`config.mk`:
```
export PLATFORM = ihp-sg13g2
export DESIGN_NAME = fetch_stage
export DESIGN_NICKNAME = d
export VERILOG_FILES = /design/src/rtl/fetch_stage.sv
export SDC_FILE = /design/constraint.sdc
export NUM_CORES = 1
export LEC_CHECK = 0
export BUFFER_PORTS_ARGS = -buffer_cell sg13g2_buf_1
export CAP_MARGIN = 20
export CORE_MARGIN = 20
export CORE_UTILIZATION = 50
export CTS_BUF_LIST = sg13g2_buf_8
export DETAILED_ROUTE_END_ITERATION = 10
export HOLD_SLACK_MARGIN = 0.02
export PLACE_DENSITY_LB_ADDON = 0.3
export SLEW_MARGIN = 20
export SYNTH_ARGS = -nofsm -noshare
export SYNTH_HDL_FRONTEND = slang
export SYNTH_SLANG_ARGS = --single-unit
```
`constraint.sdc`:
```
create_clock -name clk -period 3.85 [get_ports clk]
set_clock_uncertainty 0.1 [all_clocks]
set_input_delay 0.5775 -clock clk [delete_from_list [all_inputs] [get_ports clk]]
set_output_delay 0.5775 -clock clk [all_outputs]
set_load 0.005 [all_outputs]
```
`src/rtl/fetch_stage.sv`:
```
// rtl/fetch_stage.sv - instruction fetch stage: PC, imem handshake, skid buffer, IF/ID register
module fetch_stage #(
  parameter logic [31:0] RESET_PC = 32'h0000_0000
) (
  input  logic        clk,
  input  logic        rst_n,
  output logic        imem_req,
  output logic [31:0] imem_addr,
  input  logic [31:0] imem_rdata,
  input  logic        imem_ready,
  input  logic        stall,
  input  logic        branch_taken,
  input  logic [15:0] branch_imm,
  output logic [31:0] id_instr,
  output logic [31:0] id_pc4,
  output logic        id_valid,
  output logic [5:0]  opcode
);

  typedef enum logic [1:0] {
    IDLE = 2'd0,
    REQ  = 2'd1,
    HOLD = 2'd2
  } state_t;

  state_t      state;
  state_t      stateNext;
  logic [31:0] pc;
  logic [31:0] pcPlus4;
  logic [31:0] branchTarget;
  logic [31:0] bufInstr;
  logic [31:0] bufPc4;
  logic        branchGo;

  // A branch only counts when ID really holds it and is free to retire it this cycle.
  assign branchGo     = branch_taken && id_valid && !stall;
  assign pcPlus4      = pc + 32'd4;
  assign branchTarget = id_pc4 + {{14{branch_imm[15]}}, branch_imm, 2'b00};

  // Address comes straight from the PC register, so no input reaches it combinationally.
  assign imem_addr = pc;
  assign opcode    = id_instr[31:26];

  // State register.
  always_ff @(posedge clk) begin
    if (!rst_n) state <= IDLE;
    else        state <= stateNext;
  end

  // Next-state logic; a honoured branch overrides every other transition.
  always_comb begin
    stateNext = state;
    case (state)
      IDLE: stateNext = REQ;
      REQ: begin
        if (branchGo)                             stateNext = REQ;
        else if (imem_ready && stall && id_valid) stateNext = HOLD;
        else                                      stateNext = REQ;
      end
      HOLD: begin
        if (branchGo)    stateNext = REQ;
        else if (!stall) stateNext = REQ;
        else             stateNext = HOLD;
      end
      default: stateNext = IDLE;
    endcase
  end

  // Request depends only on state: no fetching while idle or while the skid buffer is full.
  always_comb begin
    imem_req = (state == REQ);
  end

  // PC, IF/ID register and one-entry skid buffer.
  always_ff @(posedge clk) begin
    if (!rst_n) begin
      pc       <= RESET_PC;
      id_instr <= 32'd0;
      id_pc4   <= 32'd0;
      id_valid <= 1'b0;
      bufInstr <= 32'd0;
      bufPc4   <= 32'd0;
    end else if (branchGo) begin
      // Redirect: the buffered word and any response this cycle are wrong-path, drop them.
      pc       <= branchTarget;
      id_valid <= 1'b0;
    end else begin
      case (state)
        REQ: begin
          if (imem_ready) begin
            pc <= pcPlus4;
            if (!stall || !id_valid) begin
              id_instr <= imem_rdata;
              id_pc4   <= pcPlus4;
              id_valid <= 1'b1;
            end else begin
              bufInstr <= imem_rdata;
              bufPc4   <= pcPlus4;
            end
          end else if (!stall) begin
            id_valid <= 1'b0;
          end
        end
        HOLD: begin
          if (!stall) begin
            id_instr <= bufInstr;
            id_pc4   <= bufPc4;
            id_valid <= 1'b1;
          end
        end
        default: ;
      endcase
    end
  end

endmodule

```
==> results of run 1 <==
worst reg2reg max path: stages, from the launching register on:
cell and delay (ps):
sg13g2_dfrbpq_1 230, sg13g2_nor2_2 110, sg13g2_o21ai_1 140, sg13g2_a221oi_1 390, sg13g2_or4_1 290, sg13g2_buf_1 140
sg13g2_nand3_1 340, sg13g2_a21oi_2 190, sg13g2_a221oi_1 120, sg13g2_nand3b_1 120
worst max path at each step:
stage                                            end  slack [ps]  depth (start not counted)
final                     imem_addr[31]$_SDFFE_PN0P_        1430                         10
after global routing      imem_addr[31]$_SDFFE_PN0P_        1240                         10
after CTS                 imem_addr[28]$_SDFFE_PN0P_        1480                         10
after detailed placement  imem_addr[28]$_SDFFE_PN0P_        1150                         10
after global placement    imem_addr[28]$_SDFFE_PN0P_        1200                         10
after floorplan           imem_addr[28]$_SDFFE_PN0P_        1750                         11
layer usage:
metal	up-vias	wire [um]	GRT usage
Metal1	5199	-	-
Metal2	4403	20900	0.242
Metal3	255	18600	0.161
Metal4	2	1370	0.000319
Metal5	-	27	0
where the power goes:
part           switching (mW)  total [mW]  internal [mW]
Combinational           0.152       0.227         0.0752
Sequential             0.0223        2.36           2.34
Clock                   0.522        1.46          0.933
cells by family (layout without fill, tap and decap cells):
group	count (synthesis)	count (layout)	share of synthesized area
xor gates and xnor gates	82	82	0.0628
buffers and inverters	164	347	0.0726
and+or+nand+nor	645	645	0.286
DFF	163	163	0.422
other	1	163	0.000383
muxes	3	3	0.00287
AOI/OAI and AO/OA	307	307	0.154
sequential cells by signal, summed over array words and instances, names as in the netlist:
name / count
id_valid: 1
bufInstr: 32
id_instr: 32
state: 2
bufPc4: 32
id_pc4: 32
imem_addr: 32
area by class of cell:
type / count / area, um2 / share of cell area
clock buffers: 49 / 1160 / 0.0525
tie cells: 163 / 1180 / 0.0537
clock inverters: 3 / 16.3 / 0.000742
multi-input cells: 1037 / 9570 / 0.435
repair buffers: 272 / 1980 / 0.0898
flip-flops and latches: 163 / 7990 / 0.363
inverters: 23 / 125 / 0.00569
metrics by stage:
| step | power (mW) | area, um2 | hold WS (ps) |
|---|---|---|---|
| 4_1_cts | 4.05 | 22000 | 198 |
| 3_3_place_gp | 2.60 | 20800 | 184 |
| 5_1_grt | 4.17 | 22000 | 206 |
| 3_5_place_dp | 2.61 | 20800 | 189 |
| 6_report | 4.05 | 22000 | 194 |
| 2_1_floorplan | 2.53 | 20100 | 178 |
layout by cell type (no fill, tap or decap), drive strengths merged:
cell type	count
nor3	35
xnor2	49
dfrbpq	163
and2	34
a21oi	186
mux2	3
or4	7
o21ai	88
or3	9
and4	5
nand4	20
tiehi	163
a22oi	12
nand2	271
nand3b	7
nor4	12
or2	8
xor2	33
a21o	8
nand3	27
nand2b	14
and3	21
buf	321
inv	26
a221oi	13
nor2b	10
nor2	165
==> qor.log, run 1 <==
[status] outcome finished with violations
[status] failing checks fanout limit
[clocking] Root Buffer sg13g2_buf_8
[clocking] number of setup buffers added after CTS 0
[clocking] hold bufs inserted after CTS 0
[clocking] Num CTS Buffers 49
[critical_path] kind of cell with the highest combined delay on the critical path simple AND/OR/NAND/NOR gates
[synthesis] synthesized cell area 18900 um2
[critical_path] data arrival time at the worst-slack endpoint 2500 ps
[clocking] number of clock sinks 163
[critical_path] kind of start point of the critical path input port
[critical_path] Worst Setup SP branch_imm[1]
[synthesis] Yosys top cell area share 0.422
[critical_path] cells traversed along the worst timing path buf_1, a22oi_1, nor2_1, a221oi_1, or4_1, buf_1, nand3_1, a21oi_2, a221oi_1, nand3b_1
[place] placed cells 1658
[timing] Hold Violations, Final 0
[timing] Setup violations, final 0
[synthesis] average cell area after synthesis 13.9 um2
[critical_path] cell count of the worst reg-to-reg path 9
[finish] final standard cell utilization of the core 0.599
[floorplanning] y dimension of the die 235 um
[synthesis] post-synthesis register bit count 163
[clocking] clock slew at reported path FFs 30 ps
[floorplanning] initial core utilization 0.515
[critical_path] data required time of the critical path 3930 ps
[critical_path] Reg2Reg Setup Slack 1560 ps
[detailed_routing] wire length per cell 23.9 um
[floorplanning] IO Count 157
[grt] pin count of the biggest net entering global routing 17
[timing] number of max-fanout violations in the final report 1
[finish] Area Overhead vs Synth 16.2%
[timing] final setup slack of the worst path 1430 ps
[synthesis] count of distinct cell types in the synthesized netlist 38
[hold_path] cell depth of the worst min-delay path 2
[floorplanning] die area 55000 um2
[clocking] insertion delay of the later-clocked pin in the worst-skew pair 310 ps
[finish] share of cells above drive strength 1 0.0398
[critical_path] largest incremental delay on the critical path 390 ps
[grt] number of global-route vias before repair 9925
[detailed_routing] violation count after the first detailed-routing iteration 532
[place] dpl ws 1150 ps
[critical_path] end of the worst register-to-register path imem_addr[31]$_SDFFE_PN0P_
[synthesis] most area-consuming cells after synthesis sg13g2_dfrbpq_1 (42%), sg13g2_nand2_1 (10%), sg13g2_a21oi_1 (8.8%), sg13g2_nor2_1 (6.2%), sg13g2_buf_1 (4.6%)
[synthesis] number of instances in the synthesized netlist 1365
[clocking] count of instances resized after the clock tree is built 0
[critical_path] buffer and inverter count on the worst path 2
[grt] number of antenna violations at the first check in global routing 0
[detailed_routing] Vias 9859
[hold_path] worst min-delay path startpoint id_pc4[28]$_SDFFE_PN0P_
[synthesis] largest area contributor in the synthesized netlist sg13g2_dfrbpq_1
[finish] fillers 2077
[place] detailed-placement wirelength estimate 32800 um
[clocking] clock tree from TritonCTS done
[timing] total negative slack 0 ps
[grt] total global routing overflow 0
[critical_path] Critical Setup Path Class in -> reg
[critical_path] standard cell with the maximum stage delay on the critical path sg13g2_a221oi_1
[grt] wire length of the first global-routing pass 64000 um
[timing] slew at the pin closest to its max-slew limit 518 ps
[grt] overall fraction of global-route tracks in use 0.0986
[timing] unrepaired setup endpoints after global routing no
[detailed_routing] Vias per Instance 5.77
[timing] Max Transition Viols Final 0
[floorplanning] core area 36700 um2
[power_and_ir_drop] Static Leakage 996 nW
[critical_path] type of destination of the critical path register
[timing] worst slew margin relative to its limit 0.794
[clocking] number of buffers between clock root and the deepest sink 3
[floorplanning] std cell rows 50
[finish] Ant. Diodes 0
[critical_path] reg2reg start id_pc4[3]$_SDFFE_PN0P_
[synthesis] number of warnings printed during yosys synthesis 1
[timing] Tcrit/Tclk final 0.629
[synthesis] library cell with the highest instance count after synthesis sg13g2_nand2_1
[power_and_ir_drop] IR Drop Worst-Case VDD 3340 uV
[timing] final critical path time including I/O delays and setup 2420 ps
[critical_path] worst-path maximum fanout 7
[timing] f_max 0.413 GHz
[detailed_routing] routed wire length 40800 um
[hold_path] Min-Delay Path Class reg -> reg
[hold_path] hold path endpoint id_pc4[28]$_SDFFE_PN0P_
[floorplanning] DIE WIDTH 235 um
[power_and_ir_drop] Pwr Density 184 nW/um2
[place] Port-buffer cells 156
[finish] count of placed standard cells in the final layout, fillers left out 1710
[place] final weighted congestion in routability-driven placement 0.551
[floorplanning] num tapcells 0
[finish] NumNets Final 1762
[detailed_routing] DR DRC count 0
[synthesis] sequential share of the synthesized area 0.422
[job] number of maximum-capacitance violations 0
[synthesis] dominant register cell in the synthesized netlist sg13g2_dfrbpq_1
[detailed_routing] first-pass iteration count of the detailed router 5
[clocking] H-tree levels 5
[synthesis] top cells by count, synth sg13g2_nand2_1 (270), sg13g2_a21oi_1 (184), sg13g2_dfrbpq_1 (163)
[detailed_routing] number of antenna-violating nets in the routed design 0
Note: power is estimated with default switching activity, not from simulation.
==> run 2: changes to the inputs <==
clock period = 2.19 ns   (was 3.85 ns; I/O delays follow)
==> qor.log, run 2 (synthesized netlist as in run 1, its figures left out) <==
[timing] f_max 0.502 GHz
[grt] overall fraction of global-route tracks in use 0.0997
[detailed_routing] Vias 9947
[floorplanning] std cell rows 50
[hold_path] hold path endpoint bufInstr[31]$_SDFFE_PN0P_
[place] dpl ws 84.5 ps
[floorplanning] DIE WIDTH 235 um
[grt] number of antenna violations at the first check in global routing 0
[critical_path] data required time of the critical path 2260 ps
[finish] NumNets Final 1779
[finish] share of cells above drive strength 1 0.0486
[grt] wire length of the first global-routing pass 65100 um
[clocking] clock slew at reported path FFs 30 ps
[timing] total negative slack 0 ps
[finish] most frequent cells in the layout sg13g2_buf_1 (273), sg13g2_nand2_1 (270), sg13g2_a21oi_1 (184)
[finish] Ant. Diodes 0
[floorplanning] IO Count 157
[place] detailed-placement wirelength estimate 33200 um
[detailed_routing] number of antenna-violating nets in the routed design 0
[timing] Tcrit/Tclk final 0.910
[finish] final standard cell utilization of the core 0.604
[critical_path] Reg2Reg Setup Slack 200 ps
[critical_path] buffer and inverter count on the worst path 0
[clocking] insertion delay of the later-clocked pin in the worst-skew pair 310 ps
[critical_path] largest incremental delay on the critical path 270 ps
[place] final weighted congestion in routability-driven placement 0.550
[critical_path] data arrival time at the worst-slack endpoint 2070 ps
[place] dpl cell area 21000 um2
[detailed_routing] first-pass iteration count of the detailed router 4
[finish] count of placed standard cells in the final layout, fillers left out 1727
[timing] worst slew margin relative to its limit 0.774
[grt] total global routing overflow 0
[critical_path] cell count of the worst reg-to-reg path 8
[hold_path] Min-Delay Path Class in -> reg
[floorplanning] die area 55000 um2
[timing] Hold Worst Slack 97.3 ps
[finish] Area Overhead vs Synth 17.2%
[critical_path] kind of cell with the highest combined delay on the critical path simple AND/OR/NAND/NOR gates
[timing] final critical path time including I/O delays and setup 1990 ps
[detailed_routing] DR DRC count 0
[timing] number of max-fanout violations in the final report 1
[status] failing checks fanout limit
[clocking] number of clock sinks 163
[critical_path] end of the worst register-to-register path imem_addr[30]$_SDFFE_PN0P_
[status] outcome finished with violations
[timing] unrepaired setup endpoints after global routing no
[detailed_routing] Vias per Instance 5.76
[grt] pin count of the biggest net entering global routing 17
[floorplanning] y dimension of the die 235 um
[power_and_ir_drop] Static Leakage 985 nW
[critical_path] worst-path maximum fanout 6
[detailed_routing] routed wire length 41600 um
[clocking] number of buffers between clock root and the deepest sink 3
[clocking] number of setup buffers added after CTS 0
[clocking] H-tree levels 5
[detailed_routing] wire length per cell 24.1 um
[critical_path] standard cell with the maximum stage delay on the critical path sg13g2_nand4_1
[clocking] Root Buffer sg13g2_buf_8
[timing] Hold Violations, Final 0
[timing] Setup violations, final 0
[critical_path] Critical Setup Path Class reg -> reg
[hold_path] worst min-delay path startpoint imem_rdata[31]
[critical_path] cells traversed along the worst timing path and3_1, and4_1, and4_1, nand4_1, nor3_2, xor2_1, o21ai_1, nor3_2
[finish] footprint of the multi-input gates 9580 um2
[critical_path] reg2reg start imem_addr[5]$_SDFFE_PN0P_
[finish] fillers 2091
[place] Port-buffer cells 156
[finish] Finished Cell Area 22200 um2
[timing] Max Transition Viols Final 0
[power_and_ir_drop] Final Power 7.13 mW
[power_and_ir_drop] Pwr Density 321 nW/um2
[place] placed cells 1675
[finish] footprint of the flip-flops and latches 7990 um2
[timing] final setup slack of the worst path 196 ps
[job] number of maximum-capacitance violations 0
[finish] most common cell after layout, fill and taps aside sg13g2_buf_1
[clocking] clock tree from TritonCTS done
[grt] number of global-route vias before repair 9957
[floorplanning] core area 36700 um2
[hold_path] cell depth of the worst min-delay path 3
[critical_path] kind of start point of the critical path register
[power_and_ir_drop] IR Drop Worst-Case VDD 4330 uV
[timing] slew at the pin closest to its max-slew limit 566 ps
[floorplanning] initial core utilization 0.515
[floorplanning] num tapcells 0
[critical_path] type of destination of the critical path register
[detailed_routing] violation count after the first detailed-routing iteration 677
[clocking] Num CTS Buffers 49
## run 2: cell types whose count changed in the layout (fill, tap and decap cells not counted)
cell           change
sg13g2_nor3_2      +1
sg13g2_nor3_1      -1
sg13g2_buf_1       +2
sg13g2_buf_8       +1
sg13g2_buf_4       +3
sg13g2_buf_2      +11
## run 2: power by group
group | internal (mW) | switching [mW]
clock network | 1.64 | 0.921
registers | 4.12 | 0.0383
logic | 0.139 | 0.269
total | 5.90 | 1.23
## run 2: worst register-to-register path, delay by kind of cell (launching register included)
kind / cells / stage delay, ps
and+or+nand+nor: 6 / 1260
DFF: 1 / 250
xor gates and xnor gates: 1 / 140
AOI/OAI and AO/OA: 1 / 100
## run 2: worst max-delay path by stage
stage,from,depth (start not counted),endpoint
finish,imem_addr[5]$_SDFFE_PN0P_,8,imem_addr[30]$_SDFFE_PN0P_
global route,imem_addr[2]$_SDFFE_PN0P_,9,id_pc4[13]$_SDFFE_PN0P_
CTS,imem_addr[2]$_SDFFE_PN0P_,9,id_pc4[13]$_SDFFE_PN0P_
detailed placement,branch_imm[1],11,imem_addr[23]$_SDFFE_PN0P_
global placement,branch_imm[1],11,imem_addr[21]$_SDFFE_PN0P_
floorplan,branch_imm[1],11,imem_addr[28]$_SDFFE_PN0P_
## run 2: metal layers
metal / up-vias / global-route usage / wire length (um)
Metal5: - / 0 / 0
Metal4: 0 / 0.00191 / 1670
Metal3: 297 / 0.162 / 18700
Metal2: 4432 / 0.244 / 21200
Metal1: 5218 / - / -
## run 2: what timing repair did
action / 4_1_cts / 5_1_grt
setup endpoints to repair: 0 / 2
hold buffers: 0 / 0
gates resized for setup: 0 / 1
## run 2: layout make-up
type / count / area share
Multi-Input combinational cell: 1037 / 0.431
Sequential cell: 163 / 0.360
Timing Repair Buffer: 289 / 0.0972
Tie cell: 163 / 0.0533
Clock buffer: 49 / 0.0521
Inverter: 23 / 0.00564
Clock inverter: 3 / 0.000736
==> run 3: changes to the inputs <==
PLACE_DENSITY = 0.8   (was default)
PLACE_DENSITY_LB_ADDON = default   (was 0.3)
==> qor.log, run 3 (synthesized netlist as in run 1, its figures left out) <==
[status] outcome finished with violations
[status] failing checks fanout limit
[detailed_routing] Vias per Instance 5.80
[critical_path] data required time of the critical path 2260 ps
[critical_path] cell count of the worst reg-to-reg path 10
[power_and_ir_drop] Static Leakage 996 nW
[clocking] Num CTS Buffers 49
[timing] final setup slack of the worst path 195 ps
[hold_path] Min-Delay Path Class in -> reg
[place] dpl ws 52.3 ps
[finish] share of cells above drive strength 1 0.0449
[grt] number of antenna violations at the first check in global routing 0
[timing] total negative slack 0 ps
[power_and_ir_drop] Pwr Density 320 nW/um2
[timing] unrepaired setup endpoints after global routing no
[finish] most frequent cells in the layout sg13g2_buf_1 (290), sg13g2_nand2_1 (270), sg13g2_a21oi_1 (184)
[finish] Area Overhead vs Synth 17.6%
[clocking] number of buffers between clock root and the deepest sink 3
[place] Port-buffer cells 156
[grt] pin count of the biggest net entering global routing 17
[timing] Setup violations, final 0
[grt] wire length of the first global-routing pass 65400 um
[critical_path] end point of the critical path imem_addr[21]$_SDFFE_PN0P_
[clocking] number of setup buffers added after CTS 0
[place] detailed-placement wirelength estimate 33200 um
[floorplanning] initial core utilization 0.515
[critical_path] kind of start point of the critical path register
[grt] number of global-route vias before repair 9895
[floorplanning] core area 36700 um2
[grt] overall fraction of global-route tracks in use 0.100
[critical_path] Worst Setup SP id_pc4[4]$_SDFFE_PN0P_
[detailed_routing] wire length per cell 24.0 um
[floorplanning] num tapcells 0
[job] number of maximum-capacitance violations 0
[finish] final standard cell utilization of the core 0.606
[detailed_routing] number of antenna-violating nets in the routed design 0
[critical_path] end of the worst register-to-register path imem_addr[21]$_SDFFE_PN0P_
[detailed_routing] first-pass iteration count of the detailed router 5
[timing] Max Transition Viols Final 0
[finish] most common cell after layout, fill and taps aside sg13g2_buf_1
[timing] worst slew margin relative to its limit 0.824
[timing] slew at the pin closest to its max-slew limit 442 ps
[timing] final critical path time including I/O delays and setup 1990 ps
[floorplanning] std cell rows 50
[detailed_routing] DR DRC count 0
[floorplanning] die area 55000 um2
[finish] Ant. Diodes 0
[critical_path] Reg2Reg Setup Slack 200 ps
[timing] number of max-fanout violations in the final report 1
[clocking] H-tree levels 5
[critical_path] worst-path maximum fanout 8
[clocking] hold bufs inserted after CTS 0
[floorplanning] DIE WIDTH 235 um
[critical_path] type of destination of the critical path register
[clocking] insertion delay of the later-clocked pin in the worst-skew pair 310 ps
[clocking] count of instances resized after the clock tree is built 0
[critical_path] data arrival time at the worst-slack endpoint 2070 ps
[detailed_routing] Vias 10100
[power_and_ir_drop] IR Drop Worst-Case VDD 8190 uV
[grt] total global routing overflow 0
[clocking] Root Buffer sg13g2_buf_8
[timing] f_max 0.501 GHz
[timing] Tcrit/Tclk final 0.911
[floorplanning] y dimension of the die 235 um
[clocking] clock slew at reported path FFs 30 ps
[critical_path] Critical Setup Path Class reg -> reg
[detailed_routing] violation count after the first detailed-routing iteration 658
[finish] NumNets Final 1791
[clocking] clock tree from TritonCTS done
[detailed_routing] routed wire length 41800 um
[place] final weighted congestion in routability-driven placement 0.546
[floorplanning] IO Count 157
[timing] Hold Violations, Final 0
[critical_path] reg2reg start id_pc4[4]$_SDFFE_PN0P_
[clocking] number of clock sinks 163
[run 3: metrics by stage]
step | instance area, um2 | hold slack, ps | total power, mW | instances
finish | 22300 | 105 | 7.13 | 1739
global route | 22300 | 72.1 | 7.35 | 1739
CTS | 22300 | 81.2 | 7.15 | 1739
detailed placement | 21100 | 189 | 4.59 | 1687
global placement | 21100 | 185 | 4.58 | 1687
floorplan | 20100 | 178 | 4.44 | 1527
[run 3: where the power goes]
group | total, mW | switching (mW) | internal (mW)
combinational | 0.410 | 0.270 | 0.140
sequential | 4.15 | 0.0379 | 4.12
clock | 2.57 | 0.926 | 1.64
total | 7.13 | 1.23 | 5.90
[run 3: routing by layer]
layer	GRT usage	up-vias	wire length, um
Metal4	0	3	1740
Metal5	0	-	8
Metal2	0.254	4506	21700
Metal1	-	5252	-
Metal3	0.158	321	18300
[run 3: worst min-delay path by stage]
stage                              startpoint                         to  depth (start not counted)
floorplan            bufInstr[0]$_SDFFE_PN0P_   bufInstr[0]$_SDFFE_PN0P_                          2
global placement    bufInstr[21]$_SDFFE_PN0P_  bufInstr[21]$_SDFFE_PN0P_                          2
detailed placement    id_pc4[28]$_SDFFE_PN0P_    id_pc4[28]$_SDFFE_PN0P_                          2
global route                    imem_rdata[4]   bufInstr[4]$_SDFFE_PN0P_                          3
CTS                            imem_rdata[19]  bufInstr[19]$_SDFFE_PN0P_                          3
finish                         imem_rdata[19]  bufInstr[19]$_SDFFE_PN0P_                          3
[run 3: critical path: stages (launching register included)]
cell	delay, ps
sg13g2_dfrbpq_1	260
sg13g2_nor2_2	80
sg13g2_nor2b_1	160
sg13g2_a221oi_1	130
sg13g2_buf_2	130
sg13g2_or4_1	310
sg13g2_and3_1	210
sg13g2_buf_1	130
sg13g2_o21ai_1	140
sg13g2_nand4_1	150
sg13g2_nand3b_1	70
[run 3: final cells by class]
class | instances | area, um2
fillers | 2028 | 14500
multi-input cells | 1037 | 9570
flip-flops and latches | 163 | 7990
repair buffers | 301 | 2230
tie cells | 163 | 1180
clock buffers | 49 | 1160
inverters | 23 | 125
clock inverters | 3 | 16.3
